This design was run with modified .lib files in place of the original ASAP7 PDK's. Gate delays, capacitances and power were changed (see the excerpt below), so these are not the results of the original ASAP7. The PDK's .lef, .gds and wire RC files are unchanged.

$ cat src/rtl/niosii_system_sysid_checker_wait_timer.sv
// niosii_system_sysid_wait_timer: saturating count of stalled read cycles, expires at TIMEOUT_CYCLES
module niosii_system_sysid_wait_timer #(
  parameter int TIMEOUT_CYCLES = 255
) (
  input  logic clock,
  input  logic reset_n,
  input  logic clr,
  input  logic en,
  output logic expire
);
  localparam int CW = $clog2(TIMEOUT_CYCLES + 1);
  localparam logic [CW-1:0] LIMIT = CW'(TIMEOUT_CYCLES);
  logic [CW-1:0] cnt;
  assign expire = cnt == LIMIT;
  // holding at LIMIT keeps the counter from wrapping while the read stays stalled
  always_ff @(posedge clock or negedge reset_n)
    if (!reset_n) cnt <= '0;
    else if (clr) cnt <= '0;
    else if (en && !expire) cnt <= cnt + 1'b1;
endmodule

$ cat config.mk
export PLATFORM = asap7
export DESIGN_NAME = niosii_system_sysid_wait_timer
export DESIGN_NICKNAME = d
export VERILOG_FILES = /design/src/rtl/niosii_system_sysid_checker_wait_timer.sv
export SDC_FILE = /design/constraint.sdc
export NUM_CORES = 1
export LEC_CHECK = 0
export BC_NLDM_LIB_FILES = /design/modified/asap7sc7p5t_AO_RVT_FF_nldm_211120.lib /design/modified/asap7sc7p5t_INVBUF_RVT_FF_nldm_220122.lib /design/modified/asap7sc7p5t_OA_RVT_FF_nldm_211120.lib /design/modified/asap7sc7p5t_SIMPLE_RVT_FF_nldm_211120.lib /design/modified/asap7sc7p5t_SEQ_RVT_FF_nldm_220123.lib
export CORE_AREA = 1 1 5.1 5.3
export CORNER = BC
export DETAILED_ROUTE_END_ITERATION = 16
export DIE_AREA = 0 0 6.1 6.3
export DONT_BUFFER_PORTS = 1
export GPL_ROUTABILITY_DRIVEN = 0
export GPL_TIMING_DRIVEN = 0
export PLACE_DENSITY = 0.67
export SYNTH_ARGS = -nofsm -noshare
export SYNTH_HDL_FRONTEND = slang
export SYNTH_SLANG_ARGS = --single-unit
$ cat constraint.sdc
# times in ps, capacitances in fF
create_clock -name clock -period 280 [get_ports clock]
set_input_delay 70 -clock clock [delete_from_list [all_inputs] [get_ports clock]]
set_output_delay 70 -clock clock [all_outputs]
set_load 0.5 [all_outputs]
$ cat asap7_excerpts/config.mk
# Excerpt of asap7/config.mk
# A value set with ?= is a default, which the design's own settings replace.
export DONT_USE_CELLS          = *x1p*_ASAP7* *xp*_ASAP7*
export DONT_USE_CELLS          += SDF* ICG*
export IO_PLACER_H             ?= M4
export IO_PLACER_V             ?= M5
export PLACE_DENSITY ?= 0.60
export MIN_ROUTING_LAYER       ?= M2
export MIN_CLK_ROUTING_LAYER   ?= M4
export MAX_ROUTING_LAYER       ?= M7
$ cat asap7_excerpts/tech.lef
# Excerpt of asap7/lef/asap7_tech_1x_201209.lef
LAYER M1
  TYPE ROUTING ;
  DIRECTION VERTICAL ;
  PITCH 0.036 ;
  WIDTH 0.018 ;
END M1
LAYER M2
  TYPE ROUTING ;
  DIRECTION HORIZONTAL ;
  WIDTH 0.018 ;
  PITCH 0.045 0.036 ;
END M2
LAYER M3
  TYPE ROUTING ;
  DIRECTION VERTICAL ;
  PITCH 0.036 ;
  WIDTH 0.018 ;
END M3
LAYER M4
  TYPE ROUTING ;
  DIRECTION HORIZONTAL ;
  PITCH 0.048 ;
  WIDTH 0.024 ;
END M4
LAYER M5
  TYPE ROUTING ;
  DIRECTION VERTICAL ;
  PITCH 0.048 ;
  WIDTH 0.024 ;
END M5
LAYER M6
  TYPE ROUTING ;
  DIRECTION HORIZONTAL ;
  PITCH 0.064 ;
  WIDTH 0.032 ;
END M6
LAYER M7
  TYPE ROUTING ;
  DIRECTION VERTICAL ;
  PITCH 0.064 ;
  WIDTH 0.032 ;
  TYPE ROUTING ;
  DIRECTION VERTICAL ;
END M7
# Excerpt of asap7/lef/asap7sc7p5t_28_R_1x_220121a.lef
SITE asap7sc7p5t
  CLASS CORE ;
  SIZE 0.054 BY 0.270 ;
END asap7sc7p5t
$ cat asap7_excerpts/setRC.tcl
# Excerpt of asap7/setRC.tcl
# Resistance in kohm and capacitance in fF, per um of wire. Final timing uses extracted values instead.
set_layer_rc -layer M2 -resistance 4.62311E-02 -capacitance 1.84542E-01
set_layer_rc -layer M3 -resistance 3.63251E-02 -capacitance 1.53955E-01
set_layer_rc -layer M4 -resistance 2.03083E-02 -capacitance 1.89434E-01
set_layer_rc -layer M5 -resistance 1.93005E-02 -capacitance 1.71593E-01
set_layer_rc -layer M6 -resistance 1.18619E-02 -capacitance 1.76146E-01
set_layer_rc -layer M7 -resistance 1.25311E-02 -capacitance 1.47030E-01
set_wire_rc -signal -resistance 3.23151E-02 -capacitance 1.73323E-01
set_wire_rc -clock -resistance 5.13971E-02 -capacitance 1.44549E-01
$ cat asap7_excerpts/modified/cells.lib
/* Modified .lib (not the original ASAP7 values) */
/* Excerpt of the modified library that the flow read. It holds, for a selection of cell families,
   the type with the most instances after synthesis. Some cells of the worst setup path after
   synthesis are included. Delay tables are given for some arcs of that path, cut to the rows and
   columns near its slews and loads. Where several tables fit an arc's edges, the slowest sets its
   delay; tables that set no delay on this path are left out. The other tables are samples, cut to
   their first index points. Units and nominal conditions, the same in each file, are given once.
   Everything else is left out. */
/* /design/modified/asap7sc7p5t_AO_RVT_FF_nldm_211120.lib (modified) */
library (asap7sc7p5t_AO_RVT_FF_nldm_211120) {
  delay_model : table_lookup;
  capacitive_load_unit (1,ff);
  leakage_power_unit : "1pW";
  time_unit : "1ps";
  voltage_unit : "1V";
  input_threshold_pct_fall : 50;
  input_threshold_pct_rise : 50;
  nom_voltage : 0.77;
  output_threshold_pct_fall : 50;
  output_threshold_pct_rise : 50;
  slew_lower_threshold_pct_fall : 10;
  slew_lower_threshold_pct_rise : 10;
  slew_upper_threshold_pct_fall : 90;
  slew_upper_threshold_pct_rise : 90;
  lu_table_template (delay_template_7x7_x1) {
    variable_1 : input_net_transition;
    variable_2 : total_output_net_capacitance;
  }
  power_lut_template (power_template_7x7_x1) {
    variable_1 : input_transition_time;
    variable_2 : total_output_net_capacitance;
  }
  cell (AO21x2_ASAP7_75t_R) {
    area : 0.10206;
    pin (Y) {
      direction : output;
      function : "(A1 * A2) + (B)";
      timing () {
        related_pin : "B";
        timing_sense : positive_unate;
        timing_type : combinational;
        when : "(!A1 * A2)";
        cell_rise (delay_template_7x7_x1) {
          index_1 ("5, 10");
          index_2 ("1.44, 2.88");
          values ( \
            "9.9309, 11.8319", \
            "11.2527, 13.1522" \
          );
        }
      }
    }
    pin (A1) {
      direction : input;
      capacitance : 0.774544;
      rise_capacitance : 0.774544;
      fall_capacitance : 0.766134;
    }
    pin (A2) {
      direction : input;
      capacitance : 0.794447;
      rise_capacitance : 0.794353;
      fall_capacitance : 0.794447;
    }
    pin (B) {
      direction : input;
      capacitance : 0.794764;
      rise_capacitance : 0.78577;
      fall_capacitance : 0.794764;
    }
  }
  cell (AOI211x1_ASAP7_75t_R) {
    area : 0.17496;
    leakage_power () {
      value : 31.6207;
    }
    pin (Y) {
      direction : output;
      function : "(!A1 * !B * !C) + (!A2 * !B * !C)";
      internal_power () {
        related_pin : "C";
        when : "(!A1 * !A2 * !B)";
        rise_power (power_template_7x7_x1) {
          index_1 ("5, 10");
          index_2 ("0.72, 1.44, 2.88");
          values ( \
            "0.215599, 0.219358, 0.222744", \
            "0.21079, 0.213343, 0.216833" \
          );
        }
      }
    }
    pin (A1) {
      direction : input;
      capacitance : 1.14471;
      rise_capacitance : 1.13387;
      fall_capacitance : 1.14471;
    }
    pin (A2) {
      direction : input;
      capacitance : 1.24625;
      rise_capacitance : 1.22648;
      fall_capacitance : 1.24625;
    }
    pin (B) {
      direction : input;
      capacitance : 1.21884;
      rise_capacitance : 1.19845;
      fall_capacitance : 1.21884;
    }
    pin (C) {
      direction : input;
      capacitance : 1.3246;
      rise_capacitance : 1.3246;
      fall_capacitance : 1.32254;
    }
  }
}
/* /design/modified/asap7sc7p5t_INVBUF_RVT_FF_nldm_220122.lib (modified) */
library (asap7sc7p5t_INVBUF_RVT_FF_nldm_211120) {
  lu_table_template (delay_template_7x7_x1) {
    variable_1 : input_net_transition;
    variable_2 : total_output_net_capacitance;
  }
  power_lut_template (power_template_7x7_x1) {
    variable_1 : input_transition_time;
    variable_2 : total_output_net_capacitance;
  }
  cell (BUFx2_ASAP7_75t_R) {
    area : 0.0729;
    pin (Y) {
      direction : output;
      function : "A";
      timing () {
        related_pin : "A";
        timing_sense : positive_unate;
        timing_type : combinational;
        cell_fall (delay_template_7x7_x1) {
          index_1 ("5, 10");
          index_2 ("5.76, 11.52");
          values ( \
            "18.0615, 24.5176", \
            "19.5591, 26.0132" \
          );
        }
      }
    }
    pin (A) {
      direction : input;
      capacitance : 0.68091;
      rise_capacitance : 0.68091;
      fall_capacitance : 0.680513;
    }
  }
  cell (BUFx6f_ASAP7_75t_R) {
    area : 0.1458;
    leakage_power () {
      value : 166.995;
    }
    pin (Y) {
      direction : output;
      function : "A";
    }
    pin (A) {
      direction : input;
      capacitance : 1.57313;
      rise_capacitance : 1.57313;
      fall_capacitance : 1.56895;
    }
  }
  cell (INVx1_ASAP7_75t_R) {
    area : 0.04374;
    leakage_power () {
      value : 12.7203;
    }
    pin (Y) {
      direction : output;
      function : "!A";
      timing () {
        related_pin : "A";
        timing_sense : negative_unate;
        timing_type : combinational;
        cell_rise (delay_template_7x7_x1) {
          index_1 ("5, 10, 20");
          index_2 ("2.88, 5.76");
          values ( \
            "10.1729, 17.2039", \
            "11.707, 18.7747", \
            "14.9491, 22.0204" \
          );
        }
      }
      internal_power () {
        related_pin : "A";
        rise_power (power_template_7x7_x1) {
          index_1 ("5, 10");
          index_2 ("0.72, 1.44");
          values ( \
            "0.121769, 0.125411", \
            "0.117243, 0.119434" \
          );
        }
      }
    }
    pin (A) {
      direction : input;
      capacitance : 0.916179;
      rise_capacitance : 0.916129;
      fall_capacitance : 0.916179;
    }
  }
}
/* /design/modified/asap7sc7p5t_OA_RVT_FF_nldm_211120.lib (modified) */
library (asap7sc7p5t_OA_RVT_FF_nldm_211120) {
  lu_table_template (delay_template_7x7_x1) {
    variable_1 : input_net_transition;
    variable_2 : total_output_net_capacitance;
  }
  cell (OA211x2_ASAP7_75t_R) {
    area : 0.11664;
    leakage_power () {
      value : 45.0467;
    }
    pin (Y) {
      direction : output;
      function : "(A1 * B * C) + (A2 * B * C)";
      timing () {
        related_pin : "A1";
        timing_sense : positive_unate;
        timing_type : combinational;
        cell_rise (delay_template_7x7_x1) {
          index_1 ("5, 10, 20");
          index_2 ("1.44, 2.88");
          values ( \
            "20.327, 23.3557", \
            "21.8176, 24.7459", \
            "24.6877, 27.687" \
          );
        }
      }
    }
    pin (A1) {
      direction : input;
      capacitance : 0.665634;
      rise_capacitance : 0.660066;
      fall_capacitance : 0.665634;
    }
    pin (A2) {
      direction : input;
      capacitance : 0.701615;
      rise_capacitance : 0.701182;
      fall_capacitance : 0.701615;
    }
    pin (B) {
      direction : input;
      capacitance : 0.537531;
      rise_capacitance : 0.537531;
      fall_capacitance : 0.529258;
    }
    pin (C) {
      direction : input;
      capacitance : 0.550131;
      rise_capacitance : 0.550131;
      fall_capacitance : 0.540145;
    }
  }
}
/* /design/modified/asap7sc7p5t_SIMPLE_RVT_FF_nldm_211120.lib (modified) */
library (asap7sc7p5t_SIMPLE_RVT_FF_nldm_250407) {
  lu_table_template (delay_template_7x7) {
    variable_1 : input_net_transition;
    variable_2 : total_output_net_capacitance;
  }
  cell (AND4x1_ASAP7_75t_R) {
    area : 0.10206;
    pin (Y) {
      direction : output;
      function : "(A * B * C * D)";
      timing () {
        related_pin : "B";
        timing_sense : positive_unate;
        timing_type : combinational;
        cell_rise (delay_template_7x7) {
          index_1 ("10, 20");
          index_2 ("0.72, 1.44, 2.88");
          values ( \
            "18.4858, 20.9966, 25.2003", \
            "20.1986, 22.704, 26.9081" \
          );
        }
      }
    }
    pin (A) {
      direction : input;
      capacitance : 0.677318;
      rise_capacitance : 0.67608;
      fall_capacitance : 0.677318;
    }
    pin (B) {
      direction : input;
      capacitance : 0.632275;
      rise_capacitance : 0.632275;
      fall_capacitance : 0.621415;
    }
    pin (C) {
      direction : input;
      capacitance : 0.630474;
      rise_capacitance : 0.630474;
      fall_capacitance : 0.618651;
    }
    pin (D) {
      direction : input;
      capacitance : 0.648958;
      rise_capacitance : 0.648958;
      fall_capacitance : 0.636383;
    }
  }
  cell (AND4x2_ASAP7_75t_R) {
    area : 0.11664;
    cell_leakage_power : 42.9141;
    leakage_power () {
      value : 42.9141;
    }
    pin (Y) {
      direction : output;
      function : "(A * B * C * D)";
    }
    pin (A) {
      direction : input;
      capacitance : 0.676553;
      rise_capacitance : 0.675441;
      fall_capacitance : 0.676553;
    }
    pin (B) {
      direction : input;
      capacitance : 0.632051;
      rise_capacitance : 0.632051;
      fall_capacitance : 0.620797;
    }
    pin (C) {
      direction : input;
      capacitance : 0.629708;
      rise_capacitance : 0.629708;
      fall_capacitance : 0.61809;
    }
    pin (D) {
      direction : input;
      capacitance : 0.647971;
      rise_capacitance : 0.647971;
      fall_capacitance : 0.635377;
    }
  }
  cell (NAND2x1_ASAP7_75t_R) {
    area : 0.08748;
    cell_leakage_power : 29.2091;
    leakage_power () {
      value : 29.2091;
    }
    pin (Y) {
      direction : output;
      function : "(!A) + (!B)";
      timing () {
        related_pin : "A";
        timing_sense : negative_unate;
        timing_type : combinational;
        cell_rise (delay_template_7x7) {
          index_1 ("5, 10, 20");
          index_2 ("0.72, 1.44");
          values ( \
            "5.9713, 7.51304", \
            "7.23336, 8.78431", \
            "9.46661, 11.312" \
          );
        }
      }
    }
    pin (A) {
      direction : input;
      capacitance : 1.43504;
      rise_capacitance : 1.43504;
      fall_capacitance : 1.39026;
    }
    pin (B) {
      direction : input;
      capacitance : 1.43713;
      rise_capacitance : 1.43499;
      fall_capacitance : 1.43713;
    }
  }
  cell (NOR2x1_ASAP7_75t_R) {
    area : 0.08748;
    cell_leakage_power : 29.8174;
    leakage_power () {
      value : 29.8174;
    }
    pin (Y) {
      direction : output;
      function : "(!A * !B)";
      timing () {
        related_pin : "A";
        timing_sense : negative_unate;
        timing_type : combinational;
        cell_rise (delay_template_7x7) {
          index_1 ("5, 10");
          index_2 ("0.72, 1.44");
          values ( \
            "4.39324, 5.61638", \
            "5.18236, 6.44454" \
          );
        }
      }
    }
    pin (A) {
      direction : input;
      capacitance : 1.27464;
      rise_capacitance : 1.23172;
      fall_capacitance : 1.27464;
    }
    pin (B) {
      direction : input;
      capacitance : 1.2919;
      rise_capacitance : 1.2919;
      fall_capacitance : 1.28961;
    }
  }
  cell (OR3x1_ASAP7_75t_R) {
    area : 0.08748;
    cell_leakage_power : 38.5876;
    leakage_power () {
      value : 38.5876;
    }
    pin (Y) {
      direction : output;
      function : "(A) + (B) + (C)";
      timing () {
        related_pin : "A";
        timing_sense : positive_unate;
        timing_type : combinational;
        cell_rise (delay_template_7x7) {
          index_1 ("5, 10");
          index_2 ("0.72, 1.44, 2.88");
          values ( \
            "6.09117, 7.36032, 9.73914", \
            "6.94924, 8.21999, 10.6034" \
          );
        }
      }
    }
    pin (A) {
      direction : input;
      capacitance : 0.974006;
      rise_capacitance : 0.974006;
      fall_capacitance : 0.972176;
    }
    pin (B) {
      direction : input;
      capacitance : 0.913649;
      rise_capacitance : 0.896175;
      fall_capacitance : 0.913649;
    }
    pin (C) {
      direction : input;
      capacitance : 0.962939;
      rise_capacitance : 0.943413;
      fall_capacitance : 0.962939;
    }
  }
  cell (TIEHIx1_ASAP7_75t_R) {
    area : 0.04374;
    cell_leakage_power : 0.665931;
    leakage_power () {
      value : 0.665931;
    }
    pin (H) {
      direction : output;
      function : "1";
    }
  }
  cell (XNOR2x1_ASAP7_75t_R) {
    area : 0.17496;
    cell_leakage_power : 89.9543;
    leakage_power () {
      value : 89.9543;
    }
    pin (Y) {
      direction : output;
      function : "(A * B) + (!A * !B)";
      timing () {
        related_pin : "A";
        timing_sense : non_unate;
        timing_type : combinational;
        cell_rise (delay_template_7x7) {
          index_1 ("5, 10, 20");
          index_2 ("0.72, 1.44");
          values ( \
            "7.48753, 9.48822", \
            "9.07137, 11.0344", \
            "11.5722, 14.0057" \
          );
        }
      }
    }
    pin (A) {
      direction : input;
      capacitance : 1.88297;
      rise_capacitance : 1.83297;
      fall_capacitance : 1.88297;
    }
    pin (B) {
      direction : input;
      capacitance : 1.90315;
      rise_capacitance : 1.88714;
      fall_capacitance : 1.90315;
    }
  }
}
/* /design/modified/asap7sc7p5t_SEQ_RVT_FF_nldm_220123.lib (modified) */
library (asap7sc7p5t_SEQ_RVT_FF_nldm_220123) {
  lu_table_template (delay_template_7x7) {
    variable_1 : input_net_transition;
    variable_2 : total_output_net_capacitance;
  }
  power_lut_template (passive_power_template_7x1) {
    variable_1 : input_transition_time;
  }
  cell (DFFASRHQNx1_ASAP7_75t_R) {
    area : 0.37908;
    leakage_power () {
      value : 74.3617;
    }
    pin (QN) {
      direction : output;
      function : "IQN";
      timing () {
        related_pin : "CLK";
        timing_sense : non_unate;
        timing_type : rising_edge;
        cell_rise (delay_template_7x7) {
          index_1 ("5, 10, 20");
          index_2 ("0.72, 1.44, 2.88");
          values ( \
            "26.969, 29.5473, 33.8029", \
            "28.0751, 30.6607, 34.9184", \
            "30.0518, 32.6377, 36.895" \
          );
        }
      }
    }
    pin (CLK) {
      direction : input;
      capacitance : 0.62894;
      rise_capacitance : 0.62894;
      fall_capacitance : 0.628698;
      internal_power () {
        when : "(!D * !RESETN * !SETN * !QN)";
        rise_power (passive_power_template_7x1) {
          index_1 ("5, 10");
          values ( \
            "0.38802, 0.382406" \
          );
        }
      }
    }
    pin (D) {
      direction : input;
      capacitance : 0.779286;
      rise_capacitance : 0.779286;
      fall_capacitance : 0.775639;
    }
    pin (RESETN) {
      direction : input;
      capacitance : 1.00364;
      rise_capacitance : 1.00364;
      fall_capacitance : 1.00038;
    }
    pin (SETN) {
      direction : input;
      capacitance : 1.45558;
      rise_capacitance : 1.45264;
      fall_capacitance : 1.45558;
    }
    ff (IQN,IQNN) {
      clear : "!SETN";
      clocked_on : "CLK";
      next_state : "!D";
      preset : "!RESETN";
    }
  }
}
Results with the modified .lib:
## Word-level counts from Yosys, hierarchy flattened

Cells that the tools add are included.

| word-level totals | value |
|---|---|
| flip-flop bits (word level) | 8 |
| memories | 0 |
| output and inout bits | 1 |
| ROM bits | 0 |
| memory bits (writable) | 0 |
| bits in latches | 0 |

| operators by class | value |
|---|---|
| magnitude comparators | 0 |
| $add $sub $neg | 1 |
| $mul | 0 |
| equality and inequality tests | 1 |
| reduce and logical (&&, ||, !) cells | 3 |
| bitwise operators | 0 |
| multiplexer cells | 2 |
| divide/modulo/power cells | 0 |
| shift operators | 0 |

Operator list:

| operator | number |
|---|---|
| 8-bit two-way mux | 2 |
| 8-bit by 1-bit adder with 8-bit output, second input constant | 1 |
| 8-bit equality test, second input constant | 1 |
| 2-bit nonzero test | 1 |
| 1-bit logical AND | 1 |
| 1-bit zero test | 1 |

## Depth between registers and ports, before layout

| logic depth | value |
|---|---|
| word-level depth | 5 |
| depth in mapped cells | 5 |
| depth with buffers taken out | 4 |

## Worst setup path after synthesis

Ideal clock, no wire load.

| timing | value |
|---|---|
| kind | in2reg |
| from | input port clr |
| to | register cnt[6] |
| required time | 269.4 ps |
| arrival time | 132.3 ps |
| slack | 137.0 ps |
| stages | 4 |
| cell sequence | BUFx2 INVx1 AND4x1 AO21x2 |

| between the ends | value |
|---|---|
| word-level cells in the longest chain between the ends | 1 |

RTL lines:

| what | RTL line | source |
|---|---|---|
| start: declaration | 7 | `input logic clr,` |
| 8-bit two-way mux / 2-bit nonzero test (equally long branches) | n/a |  |
| end signal: assignment | 19 | `else if (en && !expire) cnt <= cnt + 1'b1;` |
| end: declaration | 13 | `logic [CW-1:0] cnt;` |

Parallel ways exist; a longest one is shown, timed or not.
A chain may end at the register's enable or synchronous reset.

## Worst setup path after layout

| timing | value |
|---|---|
| from | register cnt[1] |
| to | output port expire |

| between the ends | value |
|---|---|
| word-level cells in the longest chain between the ends | 1 |

RTL lines:

| what | RTL line | source |
|---|---|---|
| 8-bit equality test | 14 | `assign expire = cnt == LIMIT;` |
| end: declaration | 9 | `output logic expire` |

No other way between the ends.

## Cells and area after synthesis, for the excerpt's cell types

Instances and area:

| cell type | number | area (um2) |
|---|---|---|
| DFFASRHQNx1 | 8 | 3.033 |
| INVx1 | 6 | 0.262 |
| NOR2x1 | 3 | 0.262 |
| AOI211x1 | 2 | 0.350 |
| OA211x2 | 2 | 0.233 |
| NAND2x1 | 2 | 0.175 |
| OR3x1 | 2 | 0.175 |
| XNOR2x1 | 1 | 0.175 |
| BUFx6f | 1 | 0.146 |
| AND4x2 | 1 | 0.117 |
| AND4x1 | 1 | 0.102 |
| AO21x2 | 1 | 0.102 |
| BUFx2 | 1 | 0.073 |
| TIEHIx1 | 1 | 0.044 |
| other types (11) | 11 | 1.327 |
| total | 43 | 6.576 |

## Worst setup path after synthesis, arc by arc

Ideal clock, no wire load.

| launch | value |
|---|---|
| kind | in2reg |
| input arrival | 70.0 ps |

Arcs:

| cell type | pins | edge in and out | input slew (ps) | fanout | load capacitance (fF) | arc delay (ps) | output arrival (ps) |
|---|---|---|---|---|---|---|---|
| BUFx2 | A -> Y | fall -> fall | 0.0 | 5 | 6.40 | 17.3 | 87.3 |
| INVx1 | A -> Y | fall -> rise | 17.5 | 5 | 2.99 | 14.4 | 101.7 |
| AND4x1 | B -> Y | rise -> rise | 19.9 | 1 | 0.79 | 20.4 | 122.1 |
| AO21x2 | B -> Y | rise -> rise | 9.5 | 1 | 0.78 | 10.3 | 132.3 |

| end of the path | value |
|---|---|
| arrival time | 132.3 ps |
| required time | 269.4 ps |
| slack | 137.0 ps |

Results with the modified .lib:
==> metrics <==
outcome=finished clean; Core Util, Final=48.6%; Least-Margin Pin Slew=39.3 ps; areal power density over the cells=8330 mW/mm2; Die Area=38.4 um2; post-synth top area share=46.1%; final setup vio count=0; CTS tree=done; WL final=96 um; flop2flop setup slack=153 ps; Slew Limit Fails=0; Final min period=174 ps; num rows=15; 1st-iter DRT viols=0; first-pass GRT wire length=162 um; fmax=5760 MHz; diodes inserted=0; Data required, critical path=210 ps; Worst setup SP type=flip-flop; wl on M2=37 um; Place WS=132 ps; Synth Cell Area=6.58 um2; biggest regs=cnt (8); Ys Warns=1; Post-Synthesis Cells=43; period utilization=62.0%; Antenna Nets Post-Route=0; WL/cell=1.16 um; final hold vios=0; wire length on M4=9 um; min-delay worst type=in2async; crit-path max FO=4; CP Class=reg2out; Num CTS Buffers=3; top post-synthesis cells by area=DFFASRHQNx1, AOI211x1, NOR3x2; largest net degree at the start of global routing=9; Slew headroom=87.7%; crit-path cells=OR3x4, NOR2x1; setup bufs post-CTS=0; clk sinks=8; Slowest-stage cell, CP=DFFASRHQNx1; Die Wd=6.10 um; routed wl M3=44 um; multi-input logic area=3.02 um2; CP endpoint kind=output port; gr ovfl total=0; Initial Utilization=40.1%; deepest clock path buffer count=2; Reg with most FFs=cnt; RSZ-0062 raised after global routing=false; clock latency on the worst-skew pair=27 ps; setup TNS=0 ps; routed vias=413; post-synthesis sequential area ratio=46.1%; Seq. cell area=3.03 um2; Final Skew=1.40 ps; origin of the critical flop-to-flop path=cnt[0]$_DFFE_PN0P_; Seq cells post-synth=8; Data arrival, critical path=104 ps; io pins=5; Area Growth Syn to Fin=21.3%; 1st-pass router iterations=1; DRC=0; CP Launch Point=cnt[1]$_DFFE_PN0P_; layout filler cell count=88; Yosys top cell by area=DFFASRHQNx1; Die H=6.30 um; Final WS setup=106 ps; Vias/cell=4.98; max cap viols=0; PortBufs=0; layout cell share with drive strength beyond 1=26.4%; max FFs per register=8; synth unique cells=25; LEAKAGE=1.57 nW; clock tree root driver cell=BUFx2; Core ar.=16.4 um2; vias in the first global route=399; CTS Hold Bufs=0; Reg2Reg Depth=5; reg2reg end=cnt[4]$_DFFE_PN0P_; Max H-tree Level=1; hpwl dp=75.5 um; Worst VDD drop=2.05 mV; CP peak stage delay=45 ps; post-synthesis average cell area=0.153 um2; quantity of gates resized following cts=0; Clk pin slew, worst setup/hold paths=12 ps; nets@finish=59; Overall Global Routing Usage=3.45%
## per-stage QoR
stage,std cells,hold slack [ps],power [mW],area (um2)
CTS,83,29.0,0.0668,7.98
floorplan,50,29.4,0.0391,6.88
global placement,80,30.3,0.0395,7.76
global route,83,28.6,0.0680,7.98
finish,83,29.4,0.0664,7.98
detailed placement,80,31.0,0.0395,7.76
## worst max path at each step
stage,end,cells past startpoint
after floorplan,cnt[6]$_DFFE_PN0P_,4
after global placement,cnt[6]$_DFFE_PN0P_,4
after detailed placement,cnt[6]$_DFFE_PN0P_,4
after CTS,expire,3
after global routing,expire,3
final,expire,2
## cell type report
| cell class | instances | area share, % |
|---|---|---|
| inverter | 6 | 3.29 |
| clock buffer | 3 | 2.74 |
| tie | 8 | 4.39 |
| tap | 30 | 11.0 |
| sequential | 8 | 38.0 |
| multi-input combinational | 26 | 37.8 |
| buffer | 2 | 2.74 |
## cells in the mapped netlist (all sizes together)
master,n
AND2,1
AND3,2
AND4,2
AO21,2
AOI21,1
AOI211,2
BUF,2
DFFASRHQN,8
INV,6
NAND2,2
NOR2,3
NOR3,1
OA211,2
OAI21,1
OR2,1
OR3,3
OR4,1
OR5,1
TIEHI,1
XNOR2,1
## routing by layer
metal | share of wire, % | track usage, %
M2 | 39 | 7.51
M6 | 0 | 0
M4 | 9.4 | 1.49
M3 | 46 | 6.10
M7 | 0 | 0
M5 | 5.2 | 2.07
## worst max-delay path, delay by kind of cell, from the launching register on
kind	cells	cell delay, ps
flip-flops	1	45
AND/OR/NAND/NOR	2	31
## report_power, final
group	internal [mW]	leakage, nW	total [mW]	switching [mW]
combinational	0.00257	1.17	0.00745	0.00488
sequential	0.0300	0.317	0.0315	0.00144
clock	0.0104	0.0835	0.0275	0.0171
total	0.0430	1.57	0.0664	0.0234
## layout by cell type, fill, tap and decap left out, types with 2 or more instances in the layout
master       n
OR3x1        2
DFFASRHQNx1  8
AOI211x1     2
TIEHIx1      8
INVx1        6
BUFx2        4
OA211x2      2
NOR2x1       3
NAND2x1      2
## cell families (layout without fill, tap and decap cells)
kind of cell / Yosys count / in the layout / synth area share [%]
AO/OA/AOI/OAI: 8 / 8 / 15.3
XOR/XNOR: 1 / 1 / 2.66
buffers and inverters: 8 / 11 / 7.32
flip-flops: 8 / 8 / 46.1
other: 1 / 8 / 0.665
AND/OR/NAND/NOR: 17 / 17 / 27.9
Power figures use the tool's default switching activity.
